[config.mk]
export PLATFORM = ihp-sg13g2
export DESIGN_NAME = trisc_sequencer
export DESIGN_NICKNAME = d
export VERILOG_FILES = /design/src/rtl/trisc_sequencer.sv
export SDC_FILE = /design/constraint.sdc
export NUM_CORES = 1
export LEC_CHECK = 0
export ABC_AREA = 1
export CORE_AREA = 22 22 110 113
export CTS_BUF_LIST = sg13g2_buf_4 sg13g2_buf_8
export DETAILED_ROUTE_END_ITERATION = 10
export DIE_AREA = 0 0 132 135
export DONT_BUFFER_PORTS = 1
export PLACE_DENSITY = 0.43
export SYNTH_ARGS = -nofsm -noshare
export SYNTH_HDL_FRONTEND = slang
export SYNTH_SLANG_ARGS = --single-unit
[constraint.sdc]
create_clock -name clock -period 2.45 [get_ports clock]
set_input_delay 0.49 -clock clock [delete_from_list [all_inputs] [get_ports clock]]
set_output_delay 0.49 -clock clock [all_outputs]
set_load 0.05 [all_outputs]
[src/rtl/trisc_sequencer.sv]
// trisc_sequencer: instruction-cycle sequencer for the TRISC datapath with memory
// handshake, run/pause, halt/resume, illegal-opcode trap and a retired-instruction counter.
// Optional single-step input: define TRISC_STEP_EN.
module trisc_sequencer #(
  parameter int                      OPC_W      = 3,
  parameter int                      MEM_LAT    = 2,
  parameter logic [OPC_W-1:0]        HALT_OPC   = '1,
  parameter logic [(2**OPC_W)-1:0]   VALID_MASK = '1,
  parameter int                      CNT_W      = 16
) (
  input  logic                      clock,
  input  logic                      clear,
  input  logic                      run,
  input  logic                      resume,
  input  logic                      mem_ready,
  input  logic [OPC_W-1:0]          opcode,
`ifdef TRISC_STEP_EN
  input  logic                      step,
`endif
  output logic                      pc_clr,
  output logic                      mar_ld,
  output logic                      mem_rd,
  output logic                      pc_inc,
  output logic                      ir_ld,
  output logic [(2**OPC_W)-1:0]     ex_en,
  output logic                      halted,
  output logic                      illegal,
  output logic [CNT_W-1:0]          icount,
  output logic [2:0]                state_o
);

  localparam int EX_W = 2**OPC_W;
  localparam int RD_W = (MEM_LAT > 2) ? $clog2(MEM_LAT) : 1;
  localparam logic [RD_W-1:0] RD_LAST = RD_W'(MEM_LAT - 1);

  localparam logic [2:0] S_RESET  = 3'd0;
  localparam logic [2:0] S_FETCH  = 3'd1;
  localparam logic [2:0] S_READ   = 3'd2;
  localparam logic [2:0] S_DECODE = 3'd3;
  localparam logic [2:0] S_EXEC   = 3'd4;
  localparam logic [2:0] S_HALT   = 3'd5;
  localparam logic [2:0] S_TRAP   = 3'd6;
  localparam logic [2:0] S_IDLE   = 3'd7;

  logic [2:0]       state_q, state_d;
  logic [RD_W-1:0]  rd_cnt_q, rd_cnt_d;
  logic [CNT_W-1:0] icount_q, icount_d;
  logic             rd_done;
  logic             opc_legal;
  logic             opc_halt;
  logic             step_go;

  assign rd_done   = (rd_cnt_q >= RD_LAST);
  assign opc_legal = VALID_MASK[opcode];
  assign opc_halt  = (opcode == HALT_OPC);

`ifdef TRISC_STEP_EN
  // Only a rising edge of step launches an instruction, so a held step runs one.
  logic step_q;

  always_ff @(posedge clock or negedge clear) begin
    if (!clear) begin
      step_q <= 1'b0;
    end else begin
      step_q <= step;
    end
  end

  assign step_go = step & ~step_q;
`else
  assign step_go = 1'b0;
`endif

  always_comb begin
    state_d = state_q;
    unique case (state_q)
      S_RESET:  state_d = run ? S_FETCH : S_IDLE;
      S_IDLE:   if (run || step_go) state_d = S_FETCH;
      S_FETCH:  state_d = S_READ;
      S_READ:   if (rd_done && mem_ready) state_d = S_DECODE;
      S_DECODE: state_d = S_EXEC;
      S_EXEC: begin
        // An illegal opcode traps even when it equals HALT_OPC.
        if (!opc_legal) begin
          state_d = S_TRAP;
        end else if (opc_halt) begin
          state_d = S_HALT;
        end else begin
          state_d = run ? S_FETCH : S_IDLE;
        end
      end
      S_HALT:   if (resume) state_d = S_FETCH;
      S_TRAP:   state_d = S_TRAP;
    endcase
  end

  always_comb begin
    rd_cnt_d = rd_cnt_q;
    if (state_q == S_FETCH) begin
      rd_cnt_d = '0;
    end else if ((state_q == S_READ) && !rd_done) begin
      rd_cnt_d = rd_cnt_q + RD_W'(1);
    end
  end

  always_comb begin
    icount_d = icount_q;
    if ((state_q == S_EXEC) && opc_legal && (icount_q != '1)) begin
      icount_d = icount_q + CNT_W'(1);
    end
  end

  always_ff @(posedge clock or negedge clear) begin
    if (!clear) begin
      state_q  <= S_RESET;
      rd_cnt_q <= '0;
      icount_q <= '0;
    end else begin
      state_q  <= state_d;
      rd_cnt_q <= rd_cnt_d;
      icount_q <= icount_d;
    end
  end

  always_comb begin
    pc_clr  = 1'b0;
    mar_ld  = 1'b0;
    mem_rd  = 1'b0;
    pc_inc  = 1'b0;
    ir_ld   = 1'b0;
    ex_en   = '0;
    halted  = 1'b0;
    illegal = 1'b0;
    unique case (state_q)
      S_RESET:  pc_clr = 1'b1;
      S_FETCH:  mar_ld = 1'b1;
      S_READ:   mem_rd = 1'b1;
      S_DECODE: begin
        pc_inc = 1'b1;
        ir_ld  = 1'b1;
      end
      S_EXEC: begin
        if (opc_legal && !opc_halt) ex_en = EX_W'(1) << opcode;
      end
      S_HALT:   halted = 1'b1;
      S_TRAP: begin
        halted  = 1'b1;
        illegal = 1'b1;
      end
      S_IDLE:   ;
    endcase
  end

  assign icount  = icount_q;
  assign state_o = state_q;

endmodule

==> results of run 1 <==
-- cell type report --
cell class                      instances  area (um^2)
Inverter                               19          103
Multi-Input combinational cell        113         1050
Sequential cell                        20          980
Clock buffer                            5         72.6
Fill cell                             518         5250
Timing Repair Buffer                   24          174
Tie cell                                1         7.26
-- path summary, 6_finish.rpt --
check	start	end	slack [ps]	depth (start not counted)
max	icount[1]$_DFFE_PN0P_	icount[10]$_DFFE_PN0P_	440	11
min in group asynchronous	clear	icount[0]$_DFFE_PN0P_	400	0
min reg2reg	rd_cnt_q$_DFFE_PN0P_	rd_cnt_q$_DFFE_PN0P_	300	1
min	rd_cnt_q$_DFFE_PN0P_	rd_cnt_q$_DFFE_PN0P_	300	1
max in group asynchronous	clear	icount[9]$_DFFE_PN0P_	2030	0
max reg2reg	icount[1]$_DFFE_PN0P_	icount[10]$_DFFE_PN0P_	440	11
-- worst max-delay path: cells and delay by family, from the launching register on --
family        cells  cell delay [ps]
buf+inv           1              200
flops             1              190
simple gates     10             1500
-- metal layers --
metal	track usage (%)	up-vias	wire (um)
Metal3	6.91	14	2410
Metal5	0	-	0
Metal2	8.53	508	2310
Metal1	-	596	-
Metal4	0	0	49
-- state kept, by name (all words and copies together) (netlist names) --
register,flops
state_o,3
icount,16
rd_cnt_q,1
-- power by group through the flow --
stage / clock network (mW) / registers (mW) / logic [mW]
6_report: 0.146 / 0.593 / 0.334
2_1_floorplan: 0 / 0.619 / 0.259
3_5_place_dp: 0 / 0.599 / 0.340
3_3_place_gp: 0 / 0.600 / 0.333
5_1_grt: 0.161 / 0.601 / 0.365
4_1_cts: 0.152 / 0.595 / 0.338
-- cells by family (layout without fill, tap and decap cells) --
group / after synthesis / in the layout
AO/OA/AOI/OAI: 12 / 12
XOR/XNOR: 8 / 8
buffers and inverters: 26 / 48
flip-flops: 20 / 20
other: 1 / 1
AND/OR/NAND/NOR: 93 / 93
-- synth_stat cells --
cell type,n,share of area (%)
nor3_2,3,2.2
o21ai_1,5,2.0
nand2_1,22,7.1
buf_4,2,1.3
buf_1,3,0.97
a21oi_1,6,2.4
nand2b_1,1,0.41
nor3_1,14,5.7
buf_8,2,2.1
a221oi_1,1,0.65
nor2b_1,4,1.6
xnor2_1,5,3.2
dfrbpq_1,20,44
nand2_2,2,0.97
inv_1,19,4.6
nand4_1,3,1.5
xor2_1,3,1.9
nor4_1,1,0.49
nor2_1,10,3.2
tielo,1,0.32
nand3_1,33,13
-- stage by stage --
stage	total power, mW	utilization [%]
3_3_place_gp	0.932	30.3
5_1_grt	1.13	31.2
4_1_cts	1.09	31.2
3_5_place_dp	0.939	30.3
2_1_floorplan	0.878	-
6_report	1.07	31.2
==> results by group, run 1 <==
Layout
  • Final Instance Area: 2390 um^2
  • Most common library cell in the layout ignoring fill and taps: nand3_1
  • Net total in the final layout: ~190
  • Layout-stage area growth over the synthesis result: 6.65%
  • Highest-count cells in the layout ignoring fill and taps: nand3_1 (33), buf_1 (24), nand2_1 (22)
  • Antenna fix cells: 0
  • Count of placed standard cells in the final layout, fillers left out: roughly 180
  • Share of layout cells above drive strength 1: 5.49%

Routing
  • Via count: 1118
  • WL final: roughly 4800 um
  • Post-route DRC: 0
  • Violation count after the first detailed-route iteration: 56
  • Antenna viol nets, final: 0
  • Routed via count divided by cell count: 6.14
  • Post-DR wirelength/cell: roughly 26 um
  • Detailed-router iteration count before antenna repair: 4

Synthesis
  • Netlist cell types: 21
  • Main combinational cell family by area after synthesis: simple AND/OR/NAND/NOR gates
  • Per-instance average area after synthesis: 14.0 um^2
  • Post-synth net total: about 170
  • Share of the synthesized netlist area taken by xor and xnor gates: 5.19%
  • Post-synthesis sequential element count: 20
  • Synthesized-area fraction occupied by ao, oa, aoi and oai cells: approximately 5.1%
  • Sequential share of the synthesized area: 43.8%
  • Post-Synthesis Cells: between 150 and 200
  • Synthesized cell area: 2240 um^2
  • Multiplexer area fraction after synthesis: 0%
  • YS warnings: 1
  • Area share of and/or/nand/nor cells after synthesis: 36.6%

Critical path
  • Arr. time, crit path: approximately 2100 ps
  • Maximum fanout along the worst path: 8
  • Highest-delay cell along the critical path: nand4_1
  • Kind of start point of the critical path: flop
  • Largest stage delay on the critical path: 250 ps
  • Worst path cell trace: nand2_2 > nor3_2 > nand4_1 > nor3_2 > nand4_1 > nor2_1 > nand3_1 > nand2_2 > buf_1 > nand3_1 > nand2_1
  • Required time at the worst-slack endpoint: 2520 ps
  • Type of element capturing the critical path: flop
  • Critical path start-end classification: reg -> reg

Die
  • Tap cell count: 0
  • Effective utilization at floorplan: 29.3%
  • Total core area: 7640 um^2
  • I/O pins: between 40 and 50
  • Floorplan die height: around 140 um
  • Horiz. Die Dim: 132 um
  • Die area: between 15000 and 20000 um^2
  • Std-Cell Rows: 23

Placed design
  • Count of input and output buffers: 0
  • Number of placed cells counting well taps: 177
  • Detailed placer's ending HPWL: 3870 um
  • Gpl congestion: 0.570
  • Minimum setup slack after placement: 474 ps
  • DP Area: 2310 um^2

Timing
  • Max-Slew Margin vs Limit: 82.2%
  • Worst slack on hold paths: 296 ps
  • Clock Skew: 2.78 ps
  • Setup Total Neg Slack: 0 ps
  • Top achievable clock speed: 497 MHz
  • Final clock period utilization by the worst path: 82.2%
  • Setup violations, final: 0
  • Slack of the critical path: 437 ps
  • Slew at the pin closest to its max-slew limit: 447 ps
  • Max-fanout violation count: 0
  • Number of slew-limit violations in the final report: 0
  • Number of endpoints with negative hold slack in the final report: 0
  • Final Critical Period: 2010 ps
  • Unrepaired setup endpoints after global routing: no

Clock network
  • Resized cells post-CTS: 0
  • Bufs on Longest Clock Path: 2
  • CTS hold repair buffers: 0
  • Clock input transition at the sequential cells of the worst setup and hold paths: 40 ps
  • Total clock buffers created by CTS: 5
  • Number of H-tree levels: 2
  • Number of buffers inserted to repair setup after CTS: 0
  • Number of clock sinks: 20
  • Root Buffer: buf_4
  • Worst-Skew Late Latency: 190 ps
  • CTS tree: built

Power and ir drop
  • Part of the total power dissipated in combinational logic: 31.1%
  • Clock share of power: 13.6%
  • Sequential group share of total power: between 50% and 60%
  • Peak VDD IR: 2880 uV
  • Switching power as a share of total power: 37.9%
  • Cell internal pwr: 666 uW
  • Static Leakage: 334 nW
  • Sw power: slightly above 400 uW
  • Power per standard cell area: 450 nW/um^2

Flow run
  • Max-capacitance violation count: 0

Global routing
  • First-pass GRT wire length: 7420 um
  • Antenna violations before repair: 0
  • Maximum number of pins on one net before global-route repair: 21
  • Tot GR Track Use: 3.82%
  • Residual overflow from global routing: 0
  • Number of global-route vias before repair: 1173

Outcome
  • Result of the run: complete, no violations

Min path
  • Path type of the worst min-delay path: reg -> reg
(Power assumes the default switching activity.)
==> run 2, diff against run 1 <==
--- a/config.mk
+++ b/config.mk
@@ -11,7 +11,7 @@
 export DETAILED_ROUTE_END_ITERATION = 10
 export DIE_AREA = 0 0 132 135
 export DONT_BUFFER_PORTS = 1
-export PLACE_DENSITY = 0.43
+export PLACE_DENSITY = 0.45
 export SYNTH_ARGS = -nofsm -noshare
 export SYNTH_HDL_FRONTEND = slang
 export SYNTH_SLANG_ARGS = --single-unit
==> constraint.sdc (replaced) <==
create_clock -name clock -period 1.6 [get_ports clock]
set_input_delay 0.32 -clock clock [delete_from_list [all_inputs] [get_ports clock]]
set_output_delay 0.32 -clock clock [all_outputs]
set_load 0.05 [all_outputs]
==> results by group, run 2 (synthesis results as in run 1) <==
Outcome
  • Result of the run: complete, no violations

Power and ir drop
  • Switching power as a share of total power: 37.4%
  • Peak VDD IR: 4820 uV
  • Part of the total power dissipated in combinational logic: 40.2%
  • Cell internal pwr: 1.12 mW
  • Static Leakage: 313 nW
  • Clock share of power: 13.8%
  • Power per standard cell area: 644 nW/um^2
  • Sw power: about 670 uW
  • Sequential group share of total power: 46.0%

Timing
  • Slack of the critical path: 102 ps
  • Final clock period utilization by the worst path: 93.6%
  • Number of endpoints with negative hold slack in the final report: 0
  • Max-fanout violation count: 0
  • Unrepaired setup endpoints after global routing: yes
  • Slew at the pin closest to its max-slew limit: 323 ps
  • Top achievable clock speed: 668 MHz
  • Final Critical Period: 1500 ps
  • Number of slew-limit violations in the final report: 0
  • Clock Skew: 2.94 ps
  • Setup violations, final: 0
  • Max-Slew Margin vs Limit: 87.1%

Die
  • Horiz. Die Dim: 132 um
  • Floorplan die height: 135 um
  • Tap cell count: 0
  • Die area: 17800 um^2
  • I/O pins: 42
  • Std-Cell Rows: 23
  • Effective utilization at floorplan: 29.3%
  • Total core area: 7640 um^2

Clock network
  • Number of clock sinks: 20
  • Number of H-tree levels: 2
  • Worst-Skew Late Latency: roughly 190 ps
  • CTS hold repair buffers: 0
  • Root Buffer: buf_4
  • Total clock buffers created by CTS: 5
  • Clock input transition at the sequential cells of the worst setup and hold paths: 50 ps
  • CTS tree: built
  • Bufs on Longest Clock Path: 2

Routing
  • Violation count after the first detailed-route iteration: 45
  • WL final: 5260 um
  • Post-DR wirelength/cell: between 20 and 25 um
  • Detailed-router iteration count before antenna repair: 4
  • Antenna viol nets, final: 0
  • Post-route DRC: 0
  • Via count: between 1000 and 1500
  • Routed via count divided by cell count: 5.69

Placed design
  • Detailed placer's ending HPWL: between 4000 and 5000 um
  • Count of input and output buffers: 0
  • Number of placed cells counting well taps: 194
  • Minimum setup slack after placement: 86.1 ps
  • Gpl congestion: between 0.5 and 0.6

Min path
  • Path type of the worst min-delay path: in -> async

Flow run
  • Max-capacitance violation count: 0

Global routing
  • Residual overflow from global routing: 0
  • Number of global-route vias before repair: 1201
  • Antenna violations before repair: 0
  • Maximum number of pins on one net before global-route repair: 21
  • First-pass GRT wire length: 8020 um
  • Tot GR Track Use: between 4 and 5%

Critical path
  • Required time at the worst-slack endpoint: 1680 ps
  • Number of cell instances on the worst register-to-register path: 11
  • Maximum fanout along the worst path: 6
  • Kind of start point of the critical path: flop
  • Type of element capturing the critical path: flop
  • Critical path start-end classification: reg -> reg
  • Arr. time, crit path: 1580 ps

Layout
  • Net total in the final layout: approximately 220
  • Number of flip-flops under the largest register name: 16
  • Layout-stage area growth over the synthesis result: 23.8%
  • Count of placed standard cells in the final layout, fillers left out: roughly 210
  • Fill cell total of the finished layout: between 500 and 600
  • Highest-count cells in the layout ignoring fill and taps: buf_1 (37), nand3_1 (33), nand2_1 (22)
  • Share of the core filled with cells in the final layout: roughly 36%
  • Share of layout cells above drive strength 1: between 15 and 20%
  • Antenna fix cells: 0
  • Most common library cell in the layout ignoring fill and taps: buf_1
[run 2: repair_timing]
action,4_1_cts,5_1_grt
setup buffers,0,12
setup endpoints to repair,0,23
endpoints found under the hold margin,0,0
gates resized for setup,0,14
[run 2: per-stage QoR]
stage	setup TNS (ps)	area, um^2	total power [mW]	hold WS, ps
3_5_place_dp	0	2530	1.50	284
6_report	0	2770	1.78	223
2_1_floorplan	-1920	2280	1.35	265
3_3_place_gp	0	2530	1.49	282
4_1_cts	0	2620	1.75	224
5_1_grt	-557	2770	1.88	218
[run 2: path summary, 6_finish.rpt]
kind                                          end                  start  slack, ps
max reg2reg                 icount[4]$_DFFE_PN0P_  icount[1]$_DFFE_PN0P_        100
min reg2reg                  rd_cnt_q$_DFFE_PN0P_   rd_cnt_q$_DFFE_PN0P_        290
min                         icount[5]$_DFFE_PN0P_                  clear        220
max in group asynchronous   icount[9]$_DFFE_PN0P_                  clear       1350
max                         icount[4]$_DFFE_PN0P_  icount[1]$_DFFE_PN0P_        100
min in group clock         state_o[1]$_DFFE_PN0P_                 resume        270
[run 2: routing by layer]
metal / vias to the layer above / track usage, % / wire length (um)
Metal5: - / 0 / 0
Metal4: 0 / 0 / 77
Metal3: 19 / 6.91 / 2460
Metal2: 541 / 10.2 / 2730
Metal1: 658 / - / -
[run 2: cell type report]
class,instances,area (um^2),area share (%)
Clock buffer,5,72.6,2.62
Clock inverter,3,16.3,0.590
Inverter,19,107,3.87
Multi-Input combinational cell,113,1090,39.5
Sequential cell,20,987,35.6
Tie cell,1,7.26,0.262
Timing Repair Buffer,53,484,17.5
[run 2: critical path, cell delays in order (launching register included)]
cell      delay (ps)
dfrbpq_2         190
nand2_2           70
nor3_2            90
nand4_1          160
nor3_2           110
nand4_1          170
buf_2            130
nor3_2           100
nand3_1          130
buf_2            140
nand3_1           50
nand2_1           60
[run 2: power groups by stage]
stage / registers (mW) / logic, mW / clock network, mW
final: 0.820 / 0.717 / 0.247
after global routing: 0.825 / 0.780 / 0.274
after CTS: 0.817 / 0.676 / 0.255
after detailed placement: 0.824 / 0.677 / 0
after global placement: 0.824 / 0.669 / 0
after floorplan: 0.953 / 0.400 / 0
==> run 3, diff against run 2 <==
--- a/config.mk
+++ b/config.mk
@@ -6,12 +6,13 @@
 export NUM_CORES = 1
 export LEC_CHECK = 0
 export ABC_AREA = 1
+export BUFFER_PORTS_ARGS = -buffer_cell sg13g2_buf_4
 export CORE_AREA = 22 22 110 113
 export CTS_BUF_LIST = sg13g2_buf_4 sg13g2_buf_8
 export DETAILED_ROUTE_END_ITERATION = 10
 export DIE_AREA = 0 0 132 135
-export DONT_BUFFER_PORTS = 1
-export PLACE_DENSITY = 0.45
+export GPL_TIMING_DRIVEN = 0
+export PLACE_DENSITY = 0.52
 export SYNTH_ARGS = -nofsm -noshare
 export SYNTH_HDL_FRONTEND = slang
 export SYNTH_SLANG_ARGS = --single-unit
==> results by group, run 3 (synthesis results as in run 1) <==
Layout
  • Layout-stage area growth over the synthesis result: 50.6%
  • Net total in the final layout: 256
  • Count of placed standard cells in the final layout, fillers left out: 249
  • Fill cell total of the finished layout: 478
  • Share of layout cells above drive strength 1: 31.7%
  • Combined area of the multi-input logic cells: 1110 um^2
  • Antenna fix cells: 0
  • Highest-count cells in the layout ignoring fill and taps: buf_4 (48), buf_1 (37), nand3_1 (33)
  • Most common library cell in the layout ignoring fill and taps: buf_4
  • Number of flip-flops under the largest register name: 16
  • Storage cell area: 989 um^2

Timing
  • Final Critical Period: approximately 1500 ps
  • Setup Total Neg Slack: 0 ps
  • Final clock period utilization by the worst path: 94.0%
  • Top achievable clock speed: 665 MHz
  • Number of slew-limit violations in the final report: 0
  • Unrepaired setup endpoints after global routing: yes
  • Number of endpoints with negative hold slack in the final report: 0
  • Clock Skew: 4.43 ps
  • Slew at the pin closest to its max-slew limit: 244 ps
  • Max-fanout violation count: 0
  • Setup violations, final: 0
  • Max-Slew Margin vs Limit: 90.3%

Critical path
  • Worst R2R Setup Slack: 100 ps
  • Most repeated library cell on the critical path: buf_4
  • Launch instance of the worst register-to-register path: icount[3]$_DFFE_PN0P_
  • Largest stage delay on the critical path: approximately 250 ps
  • Critical path start-end classification: reg -> out
  • Maximum fanout along the worst path: 8
  • Kind of start point of the critical path: flop
  • Worst path cell trace: nor3_2 > buf_8 > buf_4 > nand2_2 > nor3_1 > buf_4
  • Reg-to-reg critical path endpoint: icount[10]$_DFFE_PN0P_
  • Required time at the worst-slack endpoint: 1280 ps
  • Number of cell instances on the worst register-to-register path: 13
  • Highest-delay cell along the critical path: dfrbpq_1
  • Arr. time, crit path: between 1000 and 1500 ps
  • Dominant delay contributor by cell family on the critical path: buffers and inverters
  • Crit path buffers/inverters: 3
  • Type of element capturing the critical path: output pin

Placed design
  • Count of input and output buffers: 40
  • Gpl congestion: 0.542
  • Number of placed cells counting well taps: 208
  • Detailed placer's ending HPWL: 4150 um

Die
  • Effective utilization at floorplan: 29.3%
  • Total core area: 7640 um^2
  • Tap cell count: 0
  • Std-Cell Rows: 23
  • Horiz. Die Dim: about 130 um
  • Floorplan die height: 135 um
  • Die area: 17800 um^2
  • I/O pins: 42

Power and ir drop
  • Static Leakage: 287 nW
  • Peak VDD IR: 9780 uV
  • Power per standard cell area: 578 nW/um^2

Min path
  • Path type of the worst min-delay path: reg -> reg
  • Endpoint of the worst hold-timing path: rd_cnt_q$_DFFE_PN0P_
  • Worst min-delay path startpoint: rd_cnt_q$_DFFE_PN0P_
  • Min-Delay Path Depth: 1

Global routing
  • First-pass GRT wire length: 8730 um
  • Number of global-route vias before repair: 1378
  • Antenna violations before repair: 0
  • Residual overflow from global routing: 0
  • Maximum number of pins on one net before global-route repair: 9
  • Tot GR Track Use: 4.43%

Flow run
  • Max-capacitance violation count: 0

Routing
  • Post-DR wirelength/cell: 22.9 um
  • Antenna viol nets, final: 0
  • Violation count after the first detailed-route iteration: 48
  • Via count: 1371
  • WL final: 5700 um
  • Routed via count divided by cell count: 5.51
  • Detailed-router iteration count before antenna repair: 4
  • Post-route DRC: 0

Clock network
  • Number of H-tree levels: 2
  • CTS tree: built
  • Worst-Skew Late Latency: 190 ps
  • Clock input transition at the sequential cells of the worst setup and hold paths: ~40 ps
  • Root Buffer: buf_4
  • Number of clock sinks: 20
  • Bufs on Longest Clock Path: 2
  • CTS hold repair buffers: 0
  • Total clock buffers created by CTS: 5

Outcome
  • Result of the run: complete, no violations
==> run 3: where the power goes <==
group	switching, mW	internal [mW]
logic	0.529	0.332
clock network	0.120	0.121
registers	0.0525	0.793
total	0.702	1.25
==> run 3: final cells by class <==
cell class / count / area share, %
tie: 1 / 0.215
multi-input combinational: 113 / 32.9
clock buffer: 5 / 2.15
clock inverter: 3 / 0.485
sequential: 20 / 29.3
timing repair buffer: 81 / 28.8
inverter: 19 / 3.23
buffer: 7 / 2.91
==> run 3: layer usage <==
layer	up-vias	GRT usage [%]	routed length [um]
Metal1	732	-	-
Metal2	606	10.5	2930
Metal3	33	7.57	2610
Metal4	0	0	160
Metal5	-	0	0
==> run 3: what timing repair did <==
action | CTS | global route
endpoints found under the setup margin | 23 | 23
pin swaps | 10 | 14
setup buffers | 33 | 10
resized for setup | 11 | 10
==> run 3: worst max path at each step <==
stage / start / to / slack [ps] / cells after the start
after floorplan: icount[1]$_DFFE_PN0P_ / icount[9]$_DFFE_PN0P_ / -120 / 10
after global placement: icount[0]$_DFFE_PN0P_ / icount[13]$_DFFE_PN0P_ / -340 / 10
after detailed placement: icount[0]$_DFFE_PN0P_ / icount[13]$_DFFE_PN0P_ / -510 / 12
after CTS: icount[0]$_DFFE_PN0P_ / icount[13]$_DFFE_PN0P_ / -8 / 16
after global routing: icount[2]$_DFFE_PN0P_ / icount[10]$_DFFE_PN0P_ / -50 / 13
final: state_o[0]$_DFFE_PN0P_ / ex_en[1] / 100 / 6
==> run 3: metrics by stage <==
step	power (mW)	setup slack, ps	hold slack, ps	util (%)	area (um^2)
after detailed placement	1.64	-513	283	38.2	2920
after global routing	2.04	-47.1	301	44.1	3370
after floorplan	1.35	-122	265	-	2280
after CTS	1.92	-7.91	292	42.7	3260
after global placement	1.62	-342	285	37.4	2860
final	1.95	96.3	292	44.1	3370
==> run 3: worst register-to-register path, stage by stage, from the launching register on <==
cell      delay [ps]
dfrbpq_2         200
inv_2             40
nor3_2           100
nand4_1          170
nor3_2           120
nand4_1          110
buf_2            120
nor2_2            50
nand3_1          110
nand2_2           70
buf_8             80
buf_2             70
nand3_1           90
nand2_1           60
